===== config.mk =====
export PLATFORM = ihp-sg13g2
export DESIGN_NAME = fetch_unit
export DESIGN_NICKNAME = d
export VERILOG_FILES = /design/src/rtl/fetch_unit_pkg.sv /design/src/rtl/fetch_field_split.sv /design/src/rtl/fetch_unit.sv
export SDC_FILE = /design/constraint.sdc
export NUM_CORES = 1
export LEC_CHECK = 0
export BUFFER_PORTS_ARGS = -buffer_cell sg13g2_buf_2
export CELL_PAD_IN_SITES_DETAIL_PLACEMENT = 0
export CELL_PAD_IN_SITES_GLOBAL_PLACEMENT = 1
export CORE_MARGIN = 17
export CORE_UTILIZATION = 40
export CTS_BUF_LIST = sg13g2_buf_4 sg13g2_buf_8
export DETAILED_ROUTE_END_ITERATION = 16
export PLACE_DENSITY = 0.8
export SYNTH_ARGS = -nofsm -noshare
export SYNTH_HDL_FRONTEND = slang
export SYNTH_SLANG_ARGS = --single-unit

===== constraint.sdc =====
create_clock -name clk -period 2.26 [get_ports clk]
set_input_delay 0.226 -clock clk [delete_from_list [all_inputs] [get_ports clk]]
set_output_delay 0.226 -clock clk [all_outputs]
set_load 0.03 [all_outputs]

===== src/rtl/fetch_unit_pkg.sv =====
// Shared fetch/decode definitions: instruction field geometry, widths and the fetch FSM encoding.
// The vector-load states exist only when FETCH_RESET_VECTOR_EN is defined.
package fetch_unit_pkg;

  localparam int OPCODE_W = 5;
  localparam int REG_W    = 3;
  localparam int SHMNT_W  = 5;
  localparam int INST_W   = 16;
  localparam int ADDR_W   = 32;

  localparam int OPCODE_LSB = 11;
  localparam int RS_LSB     = 8;
  localparam int RD_LSB     = 5;
  localparam int SHMNT_LSB  = 0;

  localparam logic [OPCODE_W-1:0] NOP_OPCODE = 5'd0;

`ifdef FETCH_RESET_VECTOR_EN
  typedef enum logic [1:0] {
    RUN    = 2'd0,
    VEC_HI = 2'd1,
    VEC_LO = 2'd2
  } fetch_state_e;
`else
  typedef enum logic [0:0] {
    RUN = 1'b0
  } fetch_state_e;
`endif

endpackage


===== src/rtl/fetch_field_split.sv =====
// Slices a 16-bit instruction word into opcode/Rs/Rd/shmnt; an invalid slot yields an all-zero NOP.
module fetch_field_split
  import fetch_unit_pkg::*;
(
  input  logic [INST_W-1:0]   inst,
  input  logic                valid,
  output logic [OPCODE_W-1:0] opcode,
  output logic [REG_W-1:0]    Rs,
  output logic [REG_W-1:0]    Rd,
  output logic [SHMNT_W-1:0]  shmnt
);

  // Field extraction with valid gating
  always_comb begin
    opcode = NOP_OPCODE;
    Rs     = 3'd0;
    Rd     = 3'd0;
    shmnt  = 5'd0;
    if (valid) begin
      opcode = inst[OPCODE_LSB +: OPCODE_W];
      Rs     = inst[RS_LSB +: REG_W];
      Rd     = inst[RD_LSB +: REG_W];
      shmnt  = inst[SHMNT_LSB +: SHMNT_W];
    end else begin
      opcode = NOP_OPCODE;
    end
  end

endmodule


===== src/rtl/fetch_unit.sv =====
// Instruction-fetch stage: PC sequencing, stall hold, branch redirect with one-slot squash.
// Define FETCH_RESET_VECTOR_EN to load the start PC from memory words 0 and 1 after reset.
module fetch_unit
  import fetch_unit_pkg::*;
#(
  parameter logic [ADDR_W-1:0] RESET_PC = 32'h0000_0000
) (
  input  logic                clk,
  input  logic                rst,
  input  logic                stall,
  input  logic                branch_taken,
  input  logic [ADDR_W-1:0]   branch_target,
  output logic [ADDR_W-1:0]   imem_addr,
  input  logic [INST_W-1:0]   imem_rdata,
  output logic [ADDR_W-1:0]   Next_inst_addr,
  output logic [OPCODE_W-1:0] opcode,
  output logic [REG_W-1:0]    Rs,
  output logic [REG_W-1:0]    Rd,
  output logic [SHMNT_W-1:0]  shmnt,
  output logic                inst_valid
);

`ifdef FETCH_RESET_VECTOR_EN
  localparam fetch_state_e        START_STATE = VEC_HI;
  localparam logic [ADDR_W-1:0]   START_PC    = 32'h0000_0000;
`else
  localparam fetch_state_e        START_STATE = RUN;
  localparam logic [ADDR_W-1:0]   START_PC    = RESET_PC;
`endif

  fetch_state_e      state_r, state_s;
  logic [ADDR_W-1:0] pc_r, pc_s;
  logic [ADDR_W-1:0] inflight_pc_r, inflight_pc_s;
  logic              inflight_vld_r, inflight_vld_s;
  // The memory re-reads the PC while stalled, so the slot's word is parked here.
  logic              held_r, held_s;
  logic [INST_W-1:0] held_word_r, held_word_s;
  logic [INST_W-1:0] word_s;
`ifdef FETCH_RESET_VECTOR_EN
  logic [INST_W-1:0] vec_hi_r, vec_hi_s;
`endif

  // Next-state and next-PC selection
  always_comb begin
    state_s        = state_r;
    pc_s           = pc_r;
    inflight_pc_s  = inflight_pc_r;
    inflight_vld_s = inflight_vld_r;
    held_s         = held_r;
    held_word_s    = held_word_r;
`ifdef FETCH_RESET_VECTOR_EN
    vec_hi_s       = vec_hi_r;
`endif
    case (state_r)
      RUN: begin
        if (branch_taken) begin
          pc_s           = branch_target;
          inflight_vld_s = 1'b0;
          held_s         = 1'b0;
        end else if (stall) begin
          if (!held_r) begin
            held_s      = 1'b1;
            held_word_s = imem_rdata;
          end else begin
            held_s      = 1'b1;
          end
        end else begin
          inflight_pc_s  = pc_r;
          inflight_vld_s = 1'b1;
          pc_s           = pc_r + 32'd1;
          held_s         = 1'b0;
        end
      end
`ifdef FETCH_RESET_VECTOR_EN
      VEC_HI: begin
        vec_hi_s = imem_rdata;
        pc_s     = 32'd1;
        state_s  = VEC_LO;
      end
      VEC_LO: begin
        pc_s    = {vec_hi_r, imem_rdata};
        state_s = RUN;
      end
`endif
      default: begin
        state_s        = RUN;
        inflight_vld_s = 1'b0;
        held_s         = 1'b0;
      end
    endcase
  end

  // State registers
  always_ff @(posedge clk or posedge rst) begin
    if (rst) begin
      state_r        <= START_STATE;
      pc_r           <= START_PC;
      inflight_pc_r  <= 32'd0;
      inflight_vld_r <= 1'b0;
      held_r         <= 1'b0;
      held_word_r    <= 16'd0;
`ifdef FETCH_RESET_VECTOR_EN
      vec_hi_r       <= 16'd0;
`endif
    end else begin
      state_r        <= state_s;
      pc_r           <= pc_s;
      inflight_pc_r  <= inflight_pc_s;
      inflight_vld_r <= inflight_vld_s;
      held_r         <= held_s;
      held_word_r    <= held_word_s;
`ifdef FETCH_RESET_VECTOR_EN
      vec_hi_r       <= vec_hi_s;
`endif
    end
  end

  assign imem_addr      = pc_r;
  assign inst_valid     = inflight_vld_r;
  assign Next_inst_addr = inflight_vld_r ? (inflight_pc_r + 32'd1) : 32'd0;
  assign word_s         = held_r ? held_word_r : imem_rdata;

  fetch_field_split u_split (
    .inst   (word_s),
    .valid  (inflight_vld_r),
    .opcode (opcode),
    .Rs     (Rs),
    .Rd     (Rd),
    .shmnt  (shmnt)
  );

endmodule


# Word level (Yosys, flattened, before mapping)
# Cells that the tools add are included.
[classes]
add_sub_neg = 2
n_eq_ne = 1
muxes = 12
bitwise_logic = 2
n_reduce_logical = 2
[op_table]
columns = ["cell", "n"]
rows = [
  ["$mux 32", 3],
  ["$add 32x1->32 const B", 2],
  ["$mux 16", 1],
  ["$mux 5", 2],
  ["$mux 3", 2],
  ["$mux 1", 4],
  ["$reduce_and 2->1", 2],
  ["$ne 2x1->1 const B", 1],
  ["$not 1->1", 2],
]
[word_totals]
reg_bits = 82
input_bits = 52
word_cells = 24

# Logic depth before layout (Yosys ltp)
# Gate-level depths: netlist of run 1.
[logic_depth]
depth_word = 3
depth_mapped = 9

# By module
# Synthesis of run 1 repeated with hierarchy kept, for this count alone.
[unflattened]
cells_unflattened = 459
area_unflattened_um2 = 8322.7
[modules_own_cells]
columns = ["module", "instances", "cells_per_inst", "area_each_um2", "seq_area_each_um2"]
rows = [
  ["fetch_unit", 1, 442, 8153.9, 4017.1],
  ["fetch_field_split", 1, 17, 168.7, 0.0],
]

# Least setup slack after synthesis of run 1
# Ideal clock, no wire load.
[synth_path]
path_kind = "flip-flop to output port"
from = "reg inflight_pc_r[1]"
to = "out Next_inst_addr[30]"
arrival_ns = 1.237
required_time_ns = 2.034
path_slack_ns = 0.797
stages_incl_launch_ff = 8
path_buffers = 2
cell_sequence = "dfrbpq_1 -> buf_8 -> and4_1 -> nand3_1 -> buf_1 -> nor4_1 -> nand4_1 -> a21oi_1"
[synth_between]
elab_chain_cells = 2
[synth_lines]
columns = ["element", "line", "source"]
rows = [
  ["start, declared", "fetch_unit.sv:33", "logic [ADDR_W-1:0] inflight_pc_r, inflight_pc_s;"],
  ["start signal, assigned", "fetch_unit.sv:108", "inflight_pc_r <= inflight_pc_s;"],
  ["$add 32x1->32", "fetch_unit.sv:120", "assign Next_inst_addr = inflight_vld_r ? (inflight_pc_r + 32'd1) : 32'd0;"],
  ["$mux 32", "fetch_unit.sv:120", ""],
  ["end, declared", "fetch_unit.sv:15", "output logic [ADDR_W-1:0] Next_inst_addr,"],
]
# Every way passes these cells.

# Worst setup path after layout of run 1
[layout_path]
from = "reg inflight_pc_r[19]"
to = "out Next_inst_addr[31]"
# The elaborated chain is that of the path after synthesis.

==> out/qor.txt, run 1 <==
Design Area, Final - 10,100 µm²
Worst-path clk slew - 0.03 ns
Max Cap Viol - 0
Cts hold-fix bufs - 0
CTS root buf - buf_8
Post-synthesis cell type count - 29
Synth top area share - 47.4%
Gate count after technology mapping - 499
Vias in the first global route - 4,035
Worst setup path class - reg -> out
Final Cycle Share - 86.8%
Max-fanout violation count - 1
Final Max Slew Viols - 0
Synthesized net count - 551
Main flop type after synthesis - dfrbpq_1
Fraction of layout cells with a size suffix above 1 - 23.4%
Avg Cell Area, Syn - 17.0 µm²
First-pass GRT wire length - 26,900 µm
Final Setup Violations - 0
Syn. warnings - 1
Sequential share of power - 60.2%
Placed Instance Area - 9640 µm²
Setup slack after layout - 0.297 ns
Pwr Density - 384 nW/µm²
Worst-margin pin slew - 0.468 ns
Die Area - 32,200 µm²
LEAKAGE - 0.721 µW
TNS Setup - 0 ns
Critical-path top delay cell - nor4_2
Status - finished with violations
Vias - 3,870
Routed len/inst - 26.2 µm
Critical Path Fanout Max - 7
Post-DRT Antenna Nets - 0
Fillers - 1,240
DIE WIDTH - 180 µm
Tap cells - 0
Site row count - 38
Slowest cell delay on critical path - 0.37 ns
Area Growth Syn to Fin - 19.4%
Fmax - 509 MHz
Post-synthesis sequential area ratio - 47.4%
Number of port buffers - 132
Crit path launch type - register
Antenna diode count - 0
Metal3 WL - 7930 µm
GP Congestion - 0.525
Clock share of power - 24.8%
Dpl hpwl - 14,200 µm
TritonRoute pass-1 iters - 4
H-tree depth - 4
Largest cells by area after synthesis - dfrbpq_1 47%, mux2_1 9.0%, xor2_1 6.5%
Area leader, netlist - dfrbpq_1
Crit end category - output pin
DR WL Metal4 - 149 µm
Ports - 133
Clock buffer depth - 2
Top Metal Used - Metal4
Total wire length - 17,600 µm
Initial Util - 40.7%
Worst-path cell chain - nand4_1 > nor4_2 > nand2_1 > or3_1 > a21oi_1 > buf_2
Worst EP required - 2.03 ns
FF+latch count, synth - 82
Largest net degree at the start of global routing - 17
Unrepaired setup endpoints after global routing - false
Crit path buffers/inverters - 1
Die Ht - 180 µm
Initial DRC Count - 197
Fin nets - 710
Cts bufs inserted - 17
Worst-Skew Late Latency - 0.23 ns
CTS resizes - 0
Worst Hold Class - in -> reg
VDD IR max - 4.22 mV
CTS tree - built
Int Pwr - 3030 µW
Critical Path AT - 1.74 ns
Final hold vios - 0
Setup bufs post-CTS - 0
Logic pwr share - 15.0%
Slew margin rel. - 81.3%
Switching share of power - 22.1%
DRC - 0
Sink Count - 82
Minimum clock period - 1.96 ns
Delay-heaviest family, CP - simple AND/OR/NAND/NOR gates
Antenna violations before repair - 0
WL Metal2 - 9500 µm
Setup WS pre-CTS - 0.418 ns
Cell area after synthesis - 8470 µm²
GR Util All Layers - 7.31%
Net Switching - 859 µW
Clock Skew - 0.00638 ns
Violated checks - max-fanout violations
DR vias/cell - 5.78
Core footprint - 20,800 µm²
Total grt overflow - 0
-- Yosys cell counts (3+ instances only) --
| master | number |
|---|---|
| inv_1 | 12 |
| o21ai_1 | 39 |
| nor2b_1 | 3 |
| nor3_1 | 6 |
| nand2b_1 | 16 |
| nand3_1 | 23 |
| buf_8 | 3 |
| a21oi_1 | 22 |
| nor4_1 | 4 |
| nand4_1 | 25 |
| and4_1 | 5 |
| nor2_1 | 31 |
| nand2_1 | 66 |
| buf_2 | 8 |
| and3_1 | 4 |
| xor2_1 | 38 |
| dfrbpq_1 | 82 |
| buf_1 | 27 |
| mux2_1 | 42 |
| xnor2_1 | 20 |
| and2_1 | 6 |
| buf_4 | 4 |
| nor4_2 | 3 |
-- power groups by stage --
stage                     Clock (µW)  Combinational (µW)  Sequential, µW
final                            963                 582            2340
after CTS                        987                 591            2340
after detailed placement           0                 586            2360
after global routing            1040                 635            2360
after floorplan                    0                 394            2360
after global placement             0                 582            2350
-- sequential cells by signal, indices dropped and copies added, names as in the netlist --
signal and flops:
held_r 1, held_word_r 16, imem_addr 32, inflight_pc_r 32, inst_valid 1
-- final cells by class --
cell class / count / area (µm²) / area share, %
Clock buffer: 17 / 401 / 3.96
Clock inverter: 14 / 76.2 / 0.753
Inverter: 12 / 65.3 / 0.646
Multi-Input combinational cell: 363 / 3990 / 39.5
Sequential cell: 82 / 4020 / 39.7
Timing Repair Buffer: 182 / 1560 / 15.4
-- final timing paths --
kind	from	endpoint	slack, ns	depth (start not counted)
setup reg to reg	imem_addr[0]	imem_addr[23]	0.53	6
max in group asynchronous	rst	imem_addr[18]	1.38	4
setup / recovery	inflight_pc_r[19]	Next_inst_addr[31]	0.30	6
min in group asynchronous	rst	inflight_pc_r[14]	0.36	2
hold reg to reg	held_word_r[5]	held_word_r[5]	0.32	1
hold / removal	branch_target[5]	imem_addr[5]	0.16	3
-- logic make-up after synthesis --
group	after synthesis	synth area share [%]
buffers and inverters	54	5.46
multiplexers	43	9.23
AND/OR/NAND/NOR	201	21.4
XOR/XNOR	58	9.94
AO/OA/AOI/OAI	61	6.53
flip-flops	82	47.4
-- through the flow --
step,utilization [%],cells,total power [µW],hold WS (ns)
5_1_grt,48.6,670,4040,0.138
3_5_place_dp,46.3,639,2940,0.311
3_3_place_gp,46.3,639,2930,0.310
4_1_cts,48.6,670,3920,0.145
2_1_floorplan,-,499,2750,0.299
6_report,48.6,670,3890,0.159
-- worst reg2reg max path, delay by kind of cell (launching register included) --
kind	cells	stage delay, ns
xor gates and xnor gates	1	0.12
buffers and inverters	1	0.26
muxes	1	0.12
DFF	1	0.25
and+or+nand+nor	3	0.87
-- placed cells by master (no fill, tap or decap), drive strengths merged, types with 3 or more instances in the layout --
cell type and n:
inv 26, and2 6, and4 5, mux2 43, nand4 25, buf 199, o21ai 39, a21oi 22
nor4 7, nand2 66, nor2 33, nand3 23, xnor2 20, nand2b 16, nor2b 3, dfrbpq 82
nor3 7, and3 4, xor2 38
-- per-layer routing --
layer   global-route usage (%)  up-vias
Metal1                       -     2090
Metal2                    18.4     1747
Metal3                    11.6       33
Metal4                       0        0
Metal5                       0        -
No activity file was read; power rests on OpenSTA's default activity.
==> inputs of run 2 (changes only) <==
--- a/config.mk
+++ b/config.mk
@@ -5,12 +5,13 @@
 export SDC_FILE = /design/constraint.sdc
 export NUM_CORES = 1
 export LEC_CHECK = 0
-export BUFFER_PORTS_ARGS = -buffer_cell sg13g2_buf_2
+export BUFFER_PORTS_ARGS = -buffer_cell sg13g2_buf_4
 export CELL_PAD_IN_SITES_DETAIL_PLACEMENT = 0
 export CELL_PAD_IN_SITES_GLOBAL_PLACEMENT = 1
 export CORE_MARGIN = 17
 export CORE_UTILIZATION = 40
 export CTS_BUF_LIST = sg13g2_buf_4 sg13g2_buf_8
+export CTS_CLUSTER_SIZE = 4
 export DETAILED_ROUTE_END_ITERATION = 16
 export PLACE_DENSITY = 0.8
 export SYNTH_ARGS = -nofsm -noshare
==> out/qor.txt, run 2 (synthesis results as in run 1) <==
Area of the multi-input gates - 3990 µm²
Worst setup path class - reg -> out
Max Cap Viol - 0
Fraction of layout cells with a size suffix above 1 - 24.1%
Ports - 133
Delay-heaviest family, CP - simple AND/OR/NAND/NOR gates
TritonRoute pass-1 iters - 4
Commonest non-fill, non-tap cell in the layout - buf_4
DRC - 0
Int Pwr - 3100 µW
Net Switching - 859 µW
Reg area - 4020 µm²
Unrepaired setup endpoints after global routing - false
Worst Hold Class - in -> reg
Sequential share of power - 59.2%
Clock Skew - 0.00176 ns
Minimum clock period - 1.96 ns
Fin nets - 708
Sink Count - 82
Core footprint - 20,800 µm²
Dpl hpwl - 14,700 µm
Clock share of power - 24.1%
Worst-margin pin slew - 0.528 ns
RR Startpoint - imem_addr[0]
Die Area - 32,200 µm²
Logic pwr share - 16.7%
CTS tree - built
Max-fanout violation count - 1
Worst-path clk slew - 0.03 ns
Min-delay src - branch_target[1]
Area Growth Syn to Fin - 27.8%
Placed cells - 637
Final Setup Violations - 0
DR vias/cell - 5.87
Final Cycle Share - 86.7%
Final hold vios - 0
Vias in the first global route - 4,074
Fillers - 1,145
Total grt overflow - 0
Routed len/inst - 27.1 µm
CTS resizes - 0
Tap cells - 0
Initial DRC Count - 124
Setup slack after layout - 0.301 ns
Critical Path Start - inflight_pc_r[19]
Vias - 3,924
Design Area, Final - 10,800 µm²
Site row count - 38
Setup bufs post-CTS - 0
Antenna diode count - 0
TNS Setup - 0 ns
Worst-Skew Late Latency - 0.23 ns
Total wire length - 18,100 µm
Final Max Slew Viols - 0
Crit end category - output pin
Post-route insts no fill - 668
Slowest cell delay on critical path - 0.37 ns
Cts bufs inserted - 17
LEAKAGE - 0.705 µW
Status - finished with violations
Largest net degree at the start of global routing - 17
Worst EP required - 2.03 ns
Worst-path cell chain - nand4_1 > nor4_2 > nand2_1 > or3_1 > a21oi_1 > buf_4
Critical Path Fanout Max - 7
DIE WIDTH - 180 µm
Number of port buffers - 132
VDD IR max - 3.09 mV
Critical-path top delay cell - nor4_2
Setup WS pre-CTS - 0.426 ns
Critical Path AT - 1.73 ns
H-tree depth - 4
Violated checks - max-fanout violations
GR Util All Layers - 7.69%
Commonest non-fill, non-tap cells in the layout - 133 x buf_4, 82 x dfrbpq_1, 66 x nand2_1, 43 x buf_1, 42 x mux2_1
Cts hold-fix bufs - 0
Post-DRT Antenna Nets - 0
Switching share of power - 21.7%
Crit path buffers/inverters - 1
Initial Util - 40.7%
Antenna violations before repair - 0
Slew margin rel. - 78.9%
Die Ht - 180 µm
Hold WS - 0.162 ns
Clock buffer depth - 2
Fmax - 511 MHz
Crit path launch type - register
Placed Instance Area - 10,400 µm²
GP Congestion - 0.528
First-pass GRT wire length - 28,100 µm
Pwr Density - 365 nW/µm²
CTS root buf - buf_8
run 2: stage by stage:
step	utilization, %	power [µW]
finish	52.0	3960
global route	52.0	4120
global placement	49.7	3010
detailed placement	49.7	3030
floorplan	-	2750
CTS	52.0	3990
run 2: path summary, 6_finish.rpt:
check	end	slack, ns	cells past startpoint
worst max-delay path	Next_inst_addr[31]	0.30	6
min in group asynchronous	held_word_r[0]	0.33	2
worst min-delay path	imem_addr[1]	0.16	3
max in group asynchronous	inflight_pc_r[27]	1.27	5
worst min register to register	held_word_r[1]	0.32	1
worst max register to register	imem_addr[22]	0.48	6
run 2: power groups by stage:
stage | combinational (µW) | clock, µW | sequential (µW)
global placement | 659 | 0 | 2350
floorplan | 394 | 0 | 2360
CTS | 669 | 974 | 2350
finish | 660 | 953 | 2340
detailed placement | 665 | 0 | 2360
global route | 716 | 1040 | 2370
run 2: cell type report:
cell class	count	share of cell area, %
Clock inverter	14	0.704
Multi-Input combinational cell	363	36.9
Timing Repair Buffer	180	21.0
Clock buffer	17	3.70
Inverter	12	0.603
Sequential cell	82	37.1
run 2: worst min-delay path, delay by kind of cell:
family | cells | cell delay (ns)
AO/OA/AOI/OAI | 1 | 0.04
buffers and inverters | 1 | 0.06
AND/OR/NAND/NOR | 1 | 0.03
run 2: per-layer routing:
layer	share of wire, %	wire (µm)	GRT usage, %	up-vias
Metal1	-	-	-	2087
Metal2	53	9530	19.4	1774
Metal3	46	8240	12.1	61
Metal4	1.7	311	0	2
Metal5	0.039	7	0	-
==> inputs of run 3 (changes only) <==
--- a/config.mk
+++ b/config.mk
@@ -8,6 +8,7 @@
 export BUFFER_PORTS_ARGS = -buffer_cell sg13g2_buf_4
 export CELL_PAD_IN_SITES_DETAIL_PLACEMENT = 0
 export CELL_PAD_IN_SITES_GLOBAL_PLACEMENT = 1
+export CORE_ASPECT_RATIO = 1.1
 export CORE_MARGIN = 17
 export CORE_UTILIZATION = 40
 export CTS_BUF_LIST = sg13g2_buf_4 sg13g2_buf_8
==> out/qor.txt, run 3 (synthesis results as in run 1) <==
Critical-path top delay cell - nor4_1
Critical Path AT - 1.73 ns
WL Metal2 - 10,100 µm
TNS Setup - 0 ns
Pwr Density - 366 nW/µm²
Total grt overflow - 0
Fraction of layout cells with a size suffix above 1 - 23.4%
CTS tree - built
GP Congestion - 0.523
Crit path launch type - register
Worst Hold Class - in -> reg
Worst-margin pin slew - 0.391 ns
Sink Count - 82
LEAKAGE - 0.673 µW
Unrepaired setup endpoints after global routing - false
Slew margin rel. - 84.4%
Fmax - 512 MHz
Site row count - 39
Core footprint - 20,400 µm²
Vias - 3,934
Worst setup path class - reg -> out
Fin nets - 710
Vias in the first global route - 4,059
Clock share of power - 24.2%
DRC - 0
Cts bufs inserted - 17
CTS resizes - 0
Worst-path clk slew - 0.03 ns
DR WL Metal4 - 455 µm
Slowest cell delay on critical path - 0.29 ns
Final Setup Violations - 0
Max-fanout violation count - 1
Design Area, Final - 10,800 µm²
Antenna violations before repair - 0
H-tree depth - 4
Int Pwr - 3100 µW
Routed len/inst - 27.1 µm
Largest net degree at the start of global routing - 17
Status - finished with violations
Tap cells - 0
Metal3 WL - 7600 µm
Placed Instance Area - 10,400 µm²
Commonest non-fill, non-tap cells in the layout - 132 x buf_4, 82 x dfrbpq_1, 66 x nand2_1, 49 x buf_1, 42 x mux2_1
Post-DRT Antenna Nets - 0
Max Cap Viol - 0
Dpl hpwl - 14,700 µm
Initial Util - 41.6%
Critical Path Fanout Max - 7
Switching share of power - 21.8%
Antenna diode count - 0
Worst-path cell chain - and4_1 > nand3_1 > nor4_1 > nand4_1 > a21oi_1 > buf_4
Clock Skew - 0.00266 ns
Die Area - 32,200 µm²
Ports - 133
VDD IR max - 3.54 mV
Minimum clock period - 1.95 ns
Commonest non-fill, non-tap cell in the layout - buf_4
GR Util All Layers - 7.65%
CTS root buf - buf_8
Sequential share of power - 59.2%
Final Cycle Share - 86.3%
Total wire length - 18,100 µm
Worst EP required - 2.03 ns
Clock buffer depth - 2
Worst-Skew Late Latency - 0.23 ns
First-pass GRT wire length - 27,600 µm
Cts hold-fix bufs - 0
Net Switching - 864 µW
Number of port buffers - 132
TritonRoute pass-1 iters - 4
DIE WIDTH - 173 µm
Final Max Slew Viols - 0
Final hold vios - 0
DR vias/cell - 5.87
Crit end category - output pin
Logic pwr share - 16.7%
Violated checks - max-fanout violations
Area Growth Syn to Fin - 27.9%
Die Ht - 187 µm
Setup bufs post-CTS - 0
Initial DRC Count - 190
[run 3: changes by cell type in the layout (fill, tap and decap cells not counted)]
cell / delta
buf_4: -1
buf_2: -3
buf_1: +6
[run 3: worst max-delay path, delay by kind of cell, from the launching register on]
kind | cells | cell delay (ns)
simple gates | 4 | 0.96
flops | 1 | 0.25
buf+inv | 1 | 0.15
compound gates | 1 | 0.14
[run 3: per-stage QoR]
step / std cells / worst slack (ns) / power, µW / hold slack [ns] / utilization (%)
5_1_grt: 670 / 0.0868 / 4120 / 0.138 / 53.2
3_3_place_gp: 639 / 0.546 / 3010 / 0.309 / 50.8
4_1_cts: 670 / 0.274 / 3990 / 0.141 / 53.2
3_5_place_dp: 639 / 0.540 / 3020 / 0.310 / 50.8
2_1_floorplan: 499 / 0.405 / 2750 / 0.299 / -
6_report: 670 / 0.309 / 3960 / 0.158 / 53.2
[run 3: area by class of cell]
type | instances | area (µm²)
fillers | 1132 | 9550
clock buffers | 17 | 401
repair buffers | 182 | 2280
flip-flops and latches | 82 | 4020
inverters | 12 | 65.3
multi-input cells | 363 | 3990
clock inverters | 14 | 76.2
[run 3: per-layer routing]
layer | global-route usage [%] | up-vias | share of wire, %
Metal1 | - | 2094 | -
Metal2 | 20.2 | 1782 | 56
Metal3 | 11.3 | 58 | 42
Metal4 | 0.126 | 0 | 2.5
Metal5 | 0 | - | 0
[run 3: power groups by stage]
stage	Combinational [µW]	Sequential (µW)	Clock (µW)
after floorplan	394	2360	0
after global placement	664	2350	0
after detailed placement	666	2360	0
after CTS	671	2340	972
after global routing	716	2370	1040
final	660	2340	957
[run 3: final timing paths]
| kind | from | to | slack, ns | depth (start not counted) |
|---|---|---|---|---|
| worst max-delay path | inflight_pc_r[1] | Next_inst_addr[30] | 0.31 | 6 |
| worst min-delay path | branch_target[9] | imem_addr[9] | 0.16 | 3 |
| worst max register to register | imem_addr[0] | imem_addr[14] | 0.59 | 7 |
| worst min register to register | held_word_r[15] | held_word_r[15] | 0.32 | 1 |
| max in group asynchronous | rst | imem_addr[18] | 1.34 | 4 |
| min in group asynchronous | rst | inflight_pc_r[15] | 0.36 | 2 |
